File: src/rtl/text_ram_pkg.sv
// ============================================================================
// Module : text_ram_pkg
// Brief  : Shared types and defaults for the text RAM arbiter.
// Rev    : 1.0  initial release
// ============================================================================
`default_nettype none

package text_ram_pkg;

  localparam int ADDR_W           = 10;
  localparam int DATA_W           = 32;
  localparam int STRB_W           = DATA_W / 8;
  localparam int DEF_DEPTH        = 601;
  localparam int DEF_CTRL_ADDR    = 600;
  localparam int DEF_STARVE_LIMIT = 8;

  typedef enum logic [1:0] {
    IDLE  = 2'd0,
    ISSUE = 2'd1,
    WAIT  = 2'd2,
    RESP  = 2'd3
  } state_t;

  typedef enum logic [1:0] {
    GNT_NONE = 2'd0,
    GNT_CPU  = 2'd1,
    GNT_DISP = 2'd2
  } grant_t;

  function automatic logic addr_in_range(input logic [ADDR_W-1:0] addr, input int depth);
    return int'({{(32-ADDR_W){1'b0}}, addr}) < depth;
  endfunction

endpackage

`default_nettype wire

File: src/rtl/text_arb_starve_cnt.sv
// ============================================================================
// Module : text_arb_starve_cnt
// Brief  : Saturating count of display grants taken while the CPU waits.
// Rev    : 1.0  initial release
// ============================================================================
`default_nettype none

module text_arb_starve_cnt
  import text_ram_pkg::*;
#(
  parameter int LIMIT = DEF_STARVE_LIMIT,
  parameter int CW    = $clog2(LIMIT + 1)
) (
  input  logic          clk_i,
  input  logic          rst_ni,
  input  logic          inc_i,
  input  logic          clr_i,
  output logic          at_limit_o,
  output logic [CW-1:0] count_o
);

  logic [CW-1:0] count_q;
  logic [CW-1:0] count_d;

  assign at_limit_o = (count_q == CW'(LIMIT));
  assign count_o    = count_q;

  // Clear has priority; increments stop once the limit is reached.
  always_comb begin
    count_d = count_q;
    if (clr_i) begin
      count_d = '0;
    end else if (inc_i && !at_limit_o) begin
      count_d = count_q + CW'(1);
    end
  end

  always_ff @(posedge clk_i or negedge rst_ni) begin
    if (!rst_ni) begin
      count_q <= '0;
    end else begin
      count_q <= count_d;
    end
  end

endmodule

`default_nettype wire

File: src/rtl/text_ram_arbiter.sv
// ============================================================================
// Module : text_ram_arbiter
// Brief  : Two-port (CPU / display) arbiter onto a single text RAM, one
//          access per IDLE->ISSUE->WAIT->RESP pass, display-priority with
//          CPU starvation guard. Macro TEXT_ARB_CTRL_SHADOW_EN enables the
//          ctrl_reg shadow of the colour control word.
// Rev    : 1.0  initial release
// ============================================================================
`default_nettype none

module text_ram_arbiter
  import text_ram_pkg::*;
#(
  parameter int DEPTH        = DEF_DEPTH,
  parameter int CTRL_ADDR    = DEF_CTRL_ADDR,
  parameter int STARVE_LIMIT = DEF_STARVE_LIMIT
) (
  input  logic              axi_aclk,
  input  logic              axi_aresetn,
  input  logic              cpu_req,
  input  logic              cpu_we,
  input  logic [ADDR_W-1:0] cpu_addr,
  input  logic [DATA_W-1:0] cpu_wdata,
  input  logic [STRB_W-1:0] cpu_wstrb,
  output logic              cpu_ack,
  output logic [DATA_W-1:0] cpu_rdata,
  input  logic              disp_req,
  input  logic [ADDR_W-1:0] disp_addr,
  output logic              disp_valid,
  output logic [DATA_W-1:0] disp_rdata,
  output logic [ADDR_W-1:0] ram_addr,
  output logic              ram_we,
  output logic [STRB_W-1:0] ram_be,
  output logic [DATA_W-1:0] ram_wdata,
  input  logic [DATA_W-1:0] ram_rdata,
  output logic [DATA_W-1:0] ctrl_reg
);

  localparam int CNT_W = $clog2(STARVE_LIMIT + 1);

  state_t            state_q;
  grant_t            gnt_q;
  logic              acc_we_q;
  logic              acc_ok_q;
  logic [ADDR_W-1:0] ram_addr_q;
  logic              ram_we_q;
  logic [STRB_W-1:0] ram_be_q;
  logic [DATA_W-1:0] ram_wdata_q;
  logic              cpu_ack_q;
  logic [DATA_W-1:0] cpu_rdata_q;
  logic              disp_valid_q;
  logic [DATA_W-1:0] disp_rdata_q;

  logic              w_idle;
  logic              w_at_limit;
  logic              w_cpu_win;
  logic              w_disp_win;
  logic              w_cpu_ok;
  logic              w_disp_ok;
  logic              w_ctrl_hit;
  logic [CNT_W-1:0]  w_starve_cnt;

  assign w_idle     = (state_q == IDLE);
  assign w_cpu_win  = w_idle && cpu_req && (!disp_req || w_at_limit);
  assign w_disp_win = w_idle && disp_req && !w_cpu_win;
  assign w_cpu_ok   = addr_in_range(cpu_addr, DEPTH);
  assign w_disp_ok  = addr_in_range(disp_addr, DEPTH);
  assign w_ctrl_hit = (cpu_addr == ADDR_W'(CTRL_ADDR));

  text_arb_starve_cnt #(
    .LIMIT (STARVE_LIMIT),
    .CW    (CNT_W)
  ) u_starve (
    .clk_i      (axi_aclk),
    .rst_ni     (axi_aresetn),
    .inc_i      (w_disp_win && cpu_req),
    .clr_i      (w_cpu_win || (w_idle && !cpu_req)),
    .at_limit_o (w_at_limit),
    .count_o    (w_starve_cnt)
  );

  always_ff @(posedge axi_aclk or negedge axi_aresetn) begin
    if (!axi_aresetn) begin
      state_q      <= IDLE;
      gnt_q        <= GNT_NONE;
      acc_we_q     <= 1'b0;
      acc_ok_q     <= 1'b0;
      ram_addr_q   <= '0;
      ram_we_q     <= 1'b0;
      ram_be_q     <= '0;
      ram_wdata_q  <= '0;
      cpu_ack_q    <= 1'b0;
      cpu_rdata_q  <= '0;
      disp_valid_q <= 1'b0;
      disp_rdata_q <= '0;
    end else begin
      case (state_q)
        IDLE: begin
          if (w_cpu_win) begin
            gnt_q       <= GNT_CPU;
            acc_we_q    <= cpu_we;
            acc_ok_q    <= w_cpu_ok;
            ram_addr_q  <= cpu_addr;
            ram_we_q    <= cpu_we && w_cpu_ok;
            ram_be_q    <= (cpu_we && w_cpu_ok) ? cpu_wstrb : '0;
            ram_wdata_q <= cpu_wdata;
            state_q     <= ISSUE;
          end else if (w_disp_win) begin
            gnt_q       <= GNT_DISP;
            acc_we_q    <= 1'b0;
            acc_ok_q    <= w_disp_ok;
            ram_addr_q  <= disp_addr;
            ram_we_q    <= 1'b0;
            ram_be_q    <= '0;
            state_q     <= ISSUE;
          end
        end
        ISSUE: begin
          ram_we_q <= 1'b0;
          ram_be_q <= '0;
          state_q  <= WAIT;
        end
        WAIT: begin
          // Out-of-range reads return zero rather than whatever the RAM aliases to.
          if (gnt_q == GNT_CPU) begin
            cpu_ack_q <= 1'b1;
            if (!acc_we_q) begin
              cpu_rdata_q <= acc_ok_q ? ram_rdata : '0;
            end
          end else if (gnt_q == GNT_DISP) begin
            disp_valid_q <= 1'b1;
            disp_rdata_q <= acc_ok_q ? ram_rdata : '0;
          end
          state_q <= RESP;
        end
        RESP: begin
          cpu_ack_q    <= 1'b0;
          disp_valid_q <= 1'b0;
          gnt_q        <= GNT_NONE;
          state_q      <= IDLE;
        end
        default: state_q <= IDLE;
      endcase
    end
  end

  assign ram_addr   = ram_addr_q;
  assign ram_we     = ram_we_q;
  assign ram_be     = ram_be_q;
  assign ram_wdata  = ram_wdata_q;
  assign cpu_ack    = cpu_ack_q;
  assign cpu_rdata  = cpu_rdata_q;
  assign disp_valid = disp_valid_q;
  assign disp_rdata = disp_rdata_q;

`ifdef TEXT_ARB_CTRL_SHADOW_EN
  logic [DATA_W-1:0] ctrl_q;

  // Shadow follows the RAM write lane-for-lane, visible in the ISSUE cycle.
  always_ff @(posedge axi_aclk or negedge axi_aresetn) begin
    if (!axi_aresetn) begin
      ctrl_q <= '0;
    end else if (w_cpu_win && cpu_we && w_cpu_ok && w_ctrl_hit) begin
      for (int b = 0; b < STRB_W; b++) begin
        if (cpu_wstrb[b]) begin
          ctrl_q[8*b +: 8] <= cpu_wdata[8*b +: 8];
        end
      end
    end
  end

  assign ctrl_reg = ctrl_q;
`else
  logic w_unused_ctrl_hit;
  assign w_unused_ctrl_hit = w_ctrl_hit;
  assign ctrl_reg          = '0;
`endif

endmodule

`default_nettype wire

File: config.mk
export PLATFORM = ihp-sg13g2
export DESIGN_NAME = text_ram_arbiter
export DESIGN_NICKNAME = d
export VERILOG_FILES = /design/src/rtl/text_ram_pkg.sv /design/src/rtl/text_arb_starve_cnt.sv /design/src/rtl/text_ram_arbiter.sv
export SDC_FILE = /design/constraint.sdc
export NUM_CORES = 1
export LEC_CHECK = 0
export BUFFER_PORTS_ARGS = -buffer_cell sg13g2_buf_1
export CORE_MARGIN = 24
export CORE_UTILIZATION = 50
export CTS_BUF_LIST = sg13g2_buf_8
export DETAILED_ROUTE_END_ITERATION = 7
export GPL_TIMING_DRIVEN = 0
export MAX_ROUTING_LAYER = Metal4
export PLACE_DENSITY = 0.83
export SKIP_LAST_GASP = 1
export SYNTH_ARGS = -nofsm -noshare
export SYNTH_HDL_FRONTEND = slang
export SYNTH_HIERARCHICAL = 1
export SYNTH_SLANG_ARGS = --single-unit
File: constraint.sdc
create_clock -name axi_aclk -period 1.4 [get_ports axi_aclk]
set_input_delay 0.21 -clock axi_aclk [delete_from_list [all_inputs] [get_ports axi_aclk]]
set_output_delay 0.21 -clock axi_aclk [all_outputs]
set_load 0.01 [all_outputs]
==> impl_metrics.csv, run 1 <==
group,metric,value,unit
run_status,outcome,"finished, violations left",
run_status,violations,"fanout limit",
setup_path,rr_endpoint,"ram_be[3]",
clocking,clk_pin_slew,20,ps
synth,synth_largest_area_cell,"dfrbpq_1",
timing,fmax,0.749,GHz
timing,tightest_slew,326,ps
placed_design,port_buffers,205,
global_routing,track_usage,13.8,%
final_layout,fin_util,71.0,%
die,core_area,0.0182,mm^2
final_layout,diodes,0,
final_layout,area_delta_synth_final,36.9,%
clocking,cts.path.max_buffers,3,
synth,avgSynthCellArea,19.0,um^2
die,ios,238,
min_path,min_path_type,"primary input to flop",
global_routing,grt_pass1_wl,37900,um
synth,netlist_instances,497,
synth,yosysWarnings,4,
synth,seq_area_frac_synth,63.9,%
setup_path,rrSetupSlack,60,ps
clocking,htreeDepth,5,
setup_path,ff2ff_path_depth,9,
routing,drtIter0Drc,343,
placed_design,gp_congestion,0.756,
min_path,holdPathStages,3,
synth,synthDistinctLibCells,26,
routing,wirelength,26200,um
die,dieHeight,185,um
die,start_util,51.9,%
clocking,cts_buffers,49,
routing,num_vias,4767,
clocking,clock_sinks,123,
timing,fin_crit,1340,ps
routing,vias_per_cell,5.65,
timing,slew_headroom,87.0,%
clocking,hold_buffers,0,
clocking,root_buffer,"buf_8",
synth,yosys_most_used_dff,"dfrbpq_1",
setup_path,r2r_start,"u_starve/count_o[1]",
pwr,ir_drop,12.8,mV
pwr,p_leak,432,nW
timing,final_hold_viol_count,0,
synth,ys_ff_latch,123,
die,fp.dieArea,0.0343,mm^2
timing,fin_setup_tns,0,ps
synth,synth.most_common_cell,"dfrbpq_1",
placed_design,dp_hpwl,20700,um
global_routing,gr-total-overflow,0,
synth,yosysTopAreaCellShare,63.9,%
setup_path,critPathMaxFanout,8,
synth,synth_commonest_cells,"dfrbpq_1 (123), nand2_1 (103), o21ai_1 (80)",
die,tap_cells,0,
setup_path,arrival,1490,ps
global_routing,grt_pass1_vias,4919,
setup_path,worstSetupEndpointType,"flop",
min_path,min_from,"cpu_wstrb[1]",
timing,period_share,95.4,%
final_layout,nNetsFinal,933,
timing,slew_violations,0,
final_layout,layout-drive-gt1-share,9.61,%
setup_path,crit_type,"flop to flop",
routing,routedWlPerCell,31.1,um
clocking,clk_latency,290,ps
timing,setup_viol,0,
die,die_x,185,um
die,rows,35,
pwr,power_density,1120,mW/mm^2
setup_path,start_kind,"flop",
routing,ant_nets,0,
timing,hold_slack,92.2,ps
run,drv_cap,0,
min_path,min_to,"ram_be[1]",
timing,drv_fanout,1,
timing,skew,5.88,ps
routing,dr.pass1.iters,4,
synth,synth_area,0.00942,mm^2
setup_path,required,1560,ps
routing,drc,0,
final_layout,fillCellCount,786,
global_routing,grt_max_degree,17,
clocking,cts_tree,"built",
global_routing,grt_antenna_before_repair,0,
pwr,total_power,14.5,mW
synth,synth.area.top_cells,"dfrbpq_1 (64%), nand2_1 (7.9%), o21ai_1 (7.7%)",
-- metrics by stage --
stage / cells / worst slack [ps] / area (um^2)
2_1_floorplan: 528 / 168 / 9650
3_3_place_gp: 733 / -1790 / 11100
5_1_grt: 843 / -6.46 / 12900
6_report: 843 / 64.3 / 12900
3_5_place_dp: 780 / -390 / 11500
4_1_cts: 836 / -6.88 / 12800
-- sequential cells by signal (all words and copies together), names as in the netlist --
signal / count
cpu_rdata: 32
disp_rdata: 32
ram_wdata: 32
ram_addr: 10
ram_be: 4
u_starve/count_o: 4
gnt_q: 2
state_q: 2
acc_ok_q: 1
acc_we_q: 1
cpu_ack: 1
disp_valid: 1
ram_we: 1
-- area by class of cell --
cell class,count,area (um^2),share of cell area [%]
repair buffers,261,2010,15.6
clock buffers,49,1160,8.96
tie cells,32,232,1.80
plain buffers,58,497,3.85
multi-input cells,306,2900,22.5
inverters,9,49.0,0.380
clock inverters,5,27.2,0.211
flip-flops and latches,123,6030,46.7
-- placed cells by master, fill, tap and decap left out --
cell type / Yosys / layout
nand2_1: 103 / 103
nor2b_2: 0 / 1
a21oi_2: 1 / 1
inv_1: 9 / 14
nor2_2: 1 / 2
buf_2: 9 / 16
mux2_1: 34 / 34
a21oi_1: 7 / 7
a22oi_1: 2 / 2
and2_1: 1 / 1
tielo: 1 / 32
buf_4: 0 / 1
buf_16: 0 / 1
xnor2_1: 1 / 1
nor2_1: 34 / 33
a21o_1: 1 / 1
nand2b_1: 4 / 4
buf_8: 1 / 56
or2_1: 5 / 5
or3_1: 1 / 1
dfrbpq_1: 123 / 121
and3_1: 1 / 1
nand4_1: 5 / 5
nor3_2: 0 / 1
nand3_1: 5 / 5
dfrbpq_2: 0 / 2
xor2_1: 3 / 3
buf_1: 48 / 294
nor2b_1: 4 / 3
o21ai_1: 80 / 80
nor3_1: 13 / 12
-- critical path, cell delays in order (launching register included) --
cell and delay (ps):
dfrbpq_2 190, or2_1 120, nor3_2 120, nand2b_1 120
and3_1 150, buf_8 90, buf_16 70, nand4_1 110
buf_4 130, o21ai_1 100
-- layer usage --
layer / GRT usage, % / vias to the layer above / routed length [um]
Metal5: - / - / 0
Metal4: 0.131 / 0 / 610
Metal3: 15.5 / 120 / 11600
Metal2: 25.3 / 2259 / 13900
Metal1: - / 2388 / -
-- cell families after synthesis --
group | after synthesis | synth area share (%)
AOI/OAI and AO/OA | 91 | 8.89
xor gates and xnor gates | 4 | 0.616
buffers and inverters | 67 | 5.33
DFF | 123 | 63.9
muxes | 34 | 6.55
other | 1 | 0.0770
and+or+nand+nor | 177 | 14.6
-- repair_timing --
item / in CTS / in global routing
setup endpoints to repair: 86 / 98
pin swaps: 1 / 3
setup buffers: 2 / 7
gates resized for setup: 14 / 19
-- report_power, final --
group          internal [mW]  total, mW  switching [mW]
Sequential              6.90       7.42           0.516
Clock                   2.56       3.78            1.21
Combinational           1.34       3.31            1.97
-- worst max-delay path by stage --
stage | start | end | cells after the start
after floorplan | u_starve/count_o[1] | u_starve/count_o[3] | 9
after detailed placement | u_starve/count_o[1] | ram_wdata[29] | 9
after CTS | u_starve/count_o[1] | ram_wdata[26] | 9
after global routing | state_q[1] | cpu_rdata[12] | 8
final | u_starve/count_o[1] | ram_be[3] | 9
after global placement | axi_aresetn | cpu_rdata[13] | 1
Power figures use the tool's default switching activity.
==> run 2, diff against run 1 <==
- CORE_MARGIN: 24 -> unset
- CORE_UTILIZATION: 50 -> 30
- PLACE_DENSITY: 0.83 -> unset
- clock period: 1.4 -> 1.42 ns (I/O delays scaled with it)
==> run 2 against run 1 <==
Effect of this change:
- worst setup slack better by 29 ps
- cell count down 0.12%
- worst hold slack worse by 12 ps
- combinational power down 6.9%
- register-to-register slack better by 30 ps
- the run still ends with fanout limit unresolved
==> impl_metrics.csv, run 2 (same netlist as run 1, synthesis figures left out) <==
group,metric,value,unit
run,drv_cap,0,
setup_path,required,1600,ps
final_layout,area_delta_synth_final,36.2,%
placed_design,dp_hpwl,19600,um
pwr,p_leak,1190,nW
timing,setup_viol,0,
timing,setup_ws,93.3,ps
setup_path,arrival,1510,ps
pwr,ir_drop,13.3,mV
timing,fin_crit,1330,ps
run_status,outcome,"finished, violations left",
routing,drtIter0Drc,142,
final_layout,layout_commonest_cell,"buf_1",
die,tap_cells,0,
setup_path,critPathMaxFanout,8,
setup_path,crit_type,"flop to flop",
die,die_x,212,um
die,start_util,30.7,%
die,ios,238,
final_layout,diodes,0,
clocking,clk_pin_slew,20,ps
timing,hold_slack,79.9,ps
timing,final_hold_viol_count,0,
timing,drv_fanout,1,
routing,routedWlPerCell,29.1,um
setup_path,worstSetupEndpointType,"flop",
global_routing,grt_antenna_before_repair,0,
placed_design,port_buffers,205,
placed_design,pre_cts_ws,-360,ps
routing,num_vias,4493,
placed_design,gp_congestion,0.729,
final_layout,layout_common_cells,"buf_1 (291), dfrbpq_1 (122), nand2_1 (103)",
setup_path,r2r_start,"u_starve/count_o[1]",
final_layout,nNetsFinal,932,
die,core_area,0.0307,mm^2
run_status,violations,"fanout limit",
clocking,clock_sinks,123,
global_routing,track_usage,9.99,%
timing,slew_violations,0,
timing,rsz0062_at_grt,"true",
global_routing,grt_pass1_vias,4915,
setup_path,startpoint,"u_starve/count_o[1]",
clocking,cts_buffers,49,
routing,vias_per_cell,5.34,
clocking,root_buffer,"buf_8",
routing,ant_nets,0,
clocking,htreeDepth,5,
clocking,cts.path.max_buffers,3,
die,fp.dieArea,0.0450,mm^2
global_routing,grt_max_degree,17,
timing,slew_headroom,85.7,%
timing,skew,4.86,ps
clocking,hold_buffers,0,
global_routing,grt_pass1_wl,36000,um
die,dieHeight,212,um
global_routing,gr-total-overflow,0,
final_layout,layout-drive-gt1-share,9.74,%
routing,drc,0,
pwr,power_density,1100,mW/mm^2
routing,wirelength,24500,um
routing,dr.pass1.iters,5,
setup_path,start_kind,"flop",
timing,period_share,93.4,%
die,rows,46,
min_path,min_from,"cpu_wstrb[0]",
min_path,min_path_type,"primary input to flop",
timing,tightest_slew,358,ps
clocking,cts_tree,"built",
timing,fmax,0.754,GHz
clocking,clk_latency,300,ps
-- run 2: final timing paths --
check	slack (ps)	depth (start not counted)	end
min in group asynchronous	420	3	disp_rdata[26]
worst max register to register	90	9	ram_wdata[10]
worst min-delay path	80	3	ram_be[0]
worst min register to register	280	2	disp_rdata[16]
max in group asynchronous	600	4	cpu_rdata[7]
worst max-delay path	90	9	ram_wdata[10]
-- run 2: layer usage --
layer	up-vias	share of wire, %	track usage, %	routed length, um
Metal5	-	0	-	0
Metal4	0	1.4	0	337
Metal3	49	48	12.6	11800
Metal2	2057	51	16.6	12400
Metal1	2387	-	-	-
-- run 2: timing repair --
| item | in CTS | in global routing |
|---|---|---|
| endpoints found under the setup margin | 93 | 82 |
| resized for setup | 19 | 10 |
| pin swaps | 1 | 5 |
| setup buffers | 2 | 5 |
-- run 2: cell type report --
cell class	count	area, um^2
Fill cell	1887	17900
Sequential cell	123	6030
Multi-Input combinational cell	306	2900
Timing Repair Buffer	260	1980
Clock buffer	49	1160
Buffer	58	461
Tie cell	32	232
Inverter	9	49.0
Clock inverter	5	27.2
-- run 2: metrics by stage --
step / instance area, um^2 / instances / power (mW) / util (%) / TNS, ps
after global placement: 11100 / 733 / 10.3 / 36.3 / -251300
after detailed placement: 11500 / 781 / 10.4 / 37.4 / -11650
after floorplan: 9650 / 528 / 8.84 / - / 0
after CTS: 12800 / 837 / 14.2 / 41.5 / 0
final: 12800 / 842 / 14.1 / 41.8 / 0
after global routing: 12800 / 842 / 14.8 / 41.8 / -47.7
-- run 2: worst max-delay path, stage by stage, from the launching register on --
cell and delay (ps):
dfrbpq_1 190, or2_1 130, nor3_2 80, nand2b_1 90
and3_1 140, buf_8 80, buf_4 120, buf_2 120
buf_8 100, mux2_1 160
-- run 2: power breakdown --
| group | internal (mW) | switching [mW] |
|---|---|---|
| clock network | 2.53 | 1.18 |
| logic | 1.29 | 1.79 |
| registers | 6.81 | 0.489 |
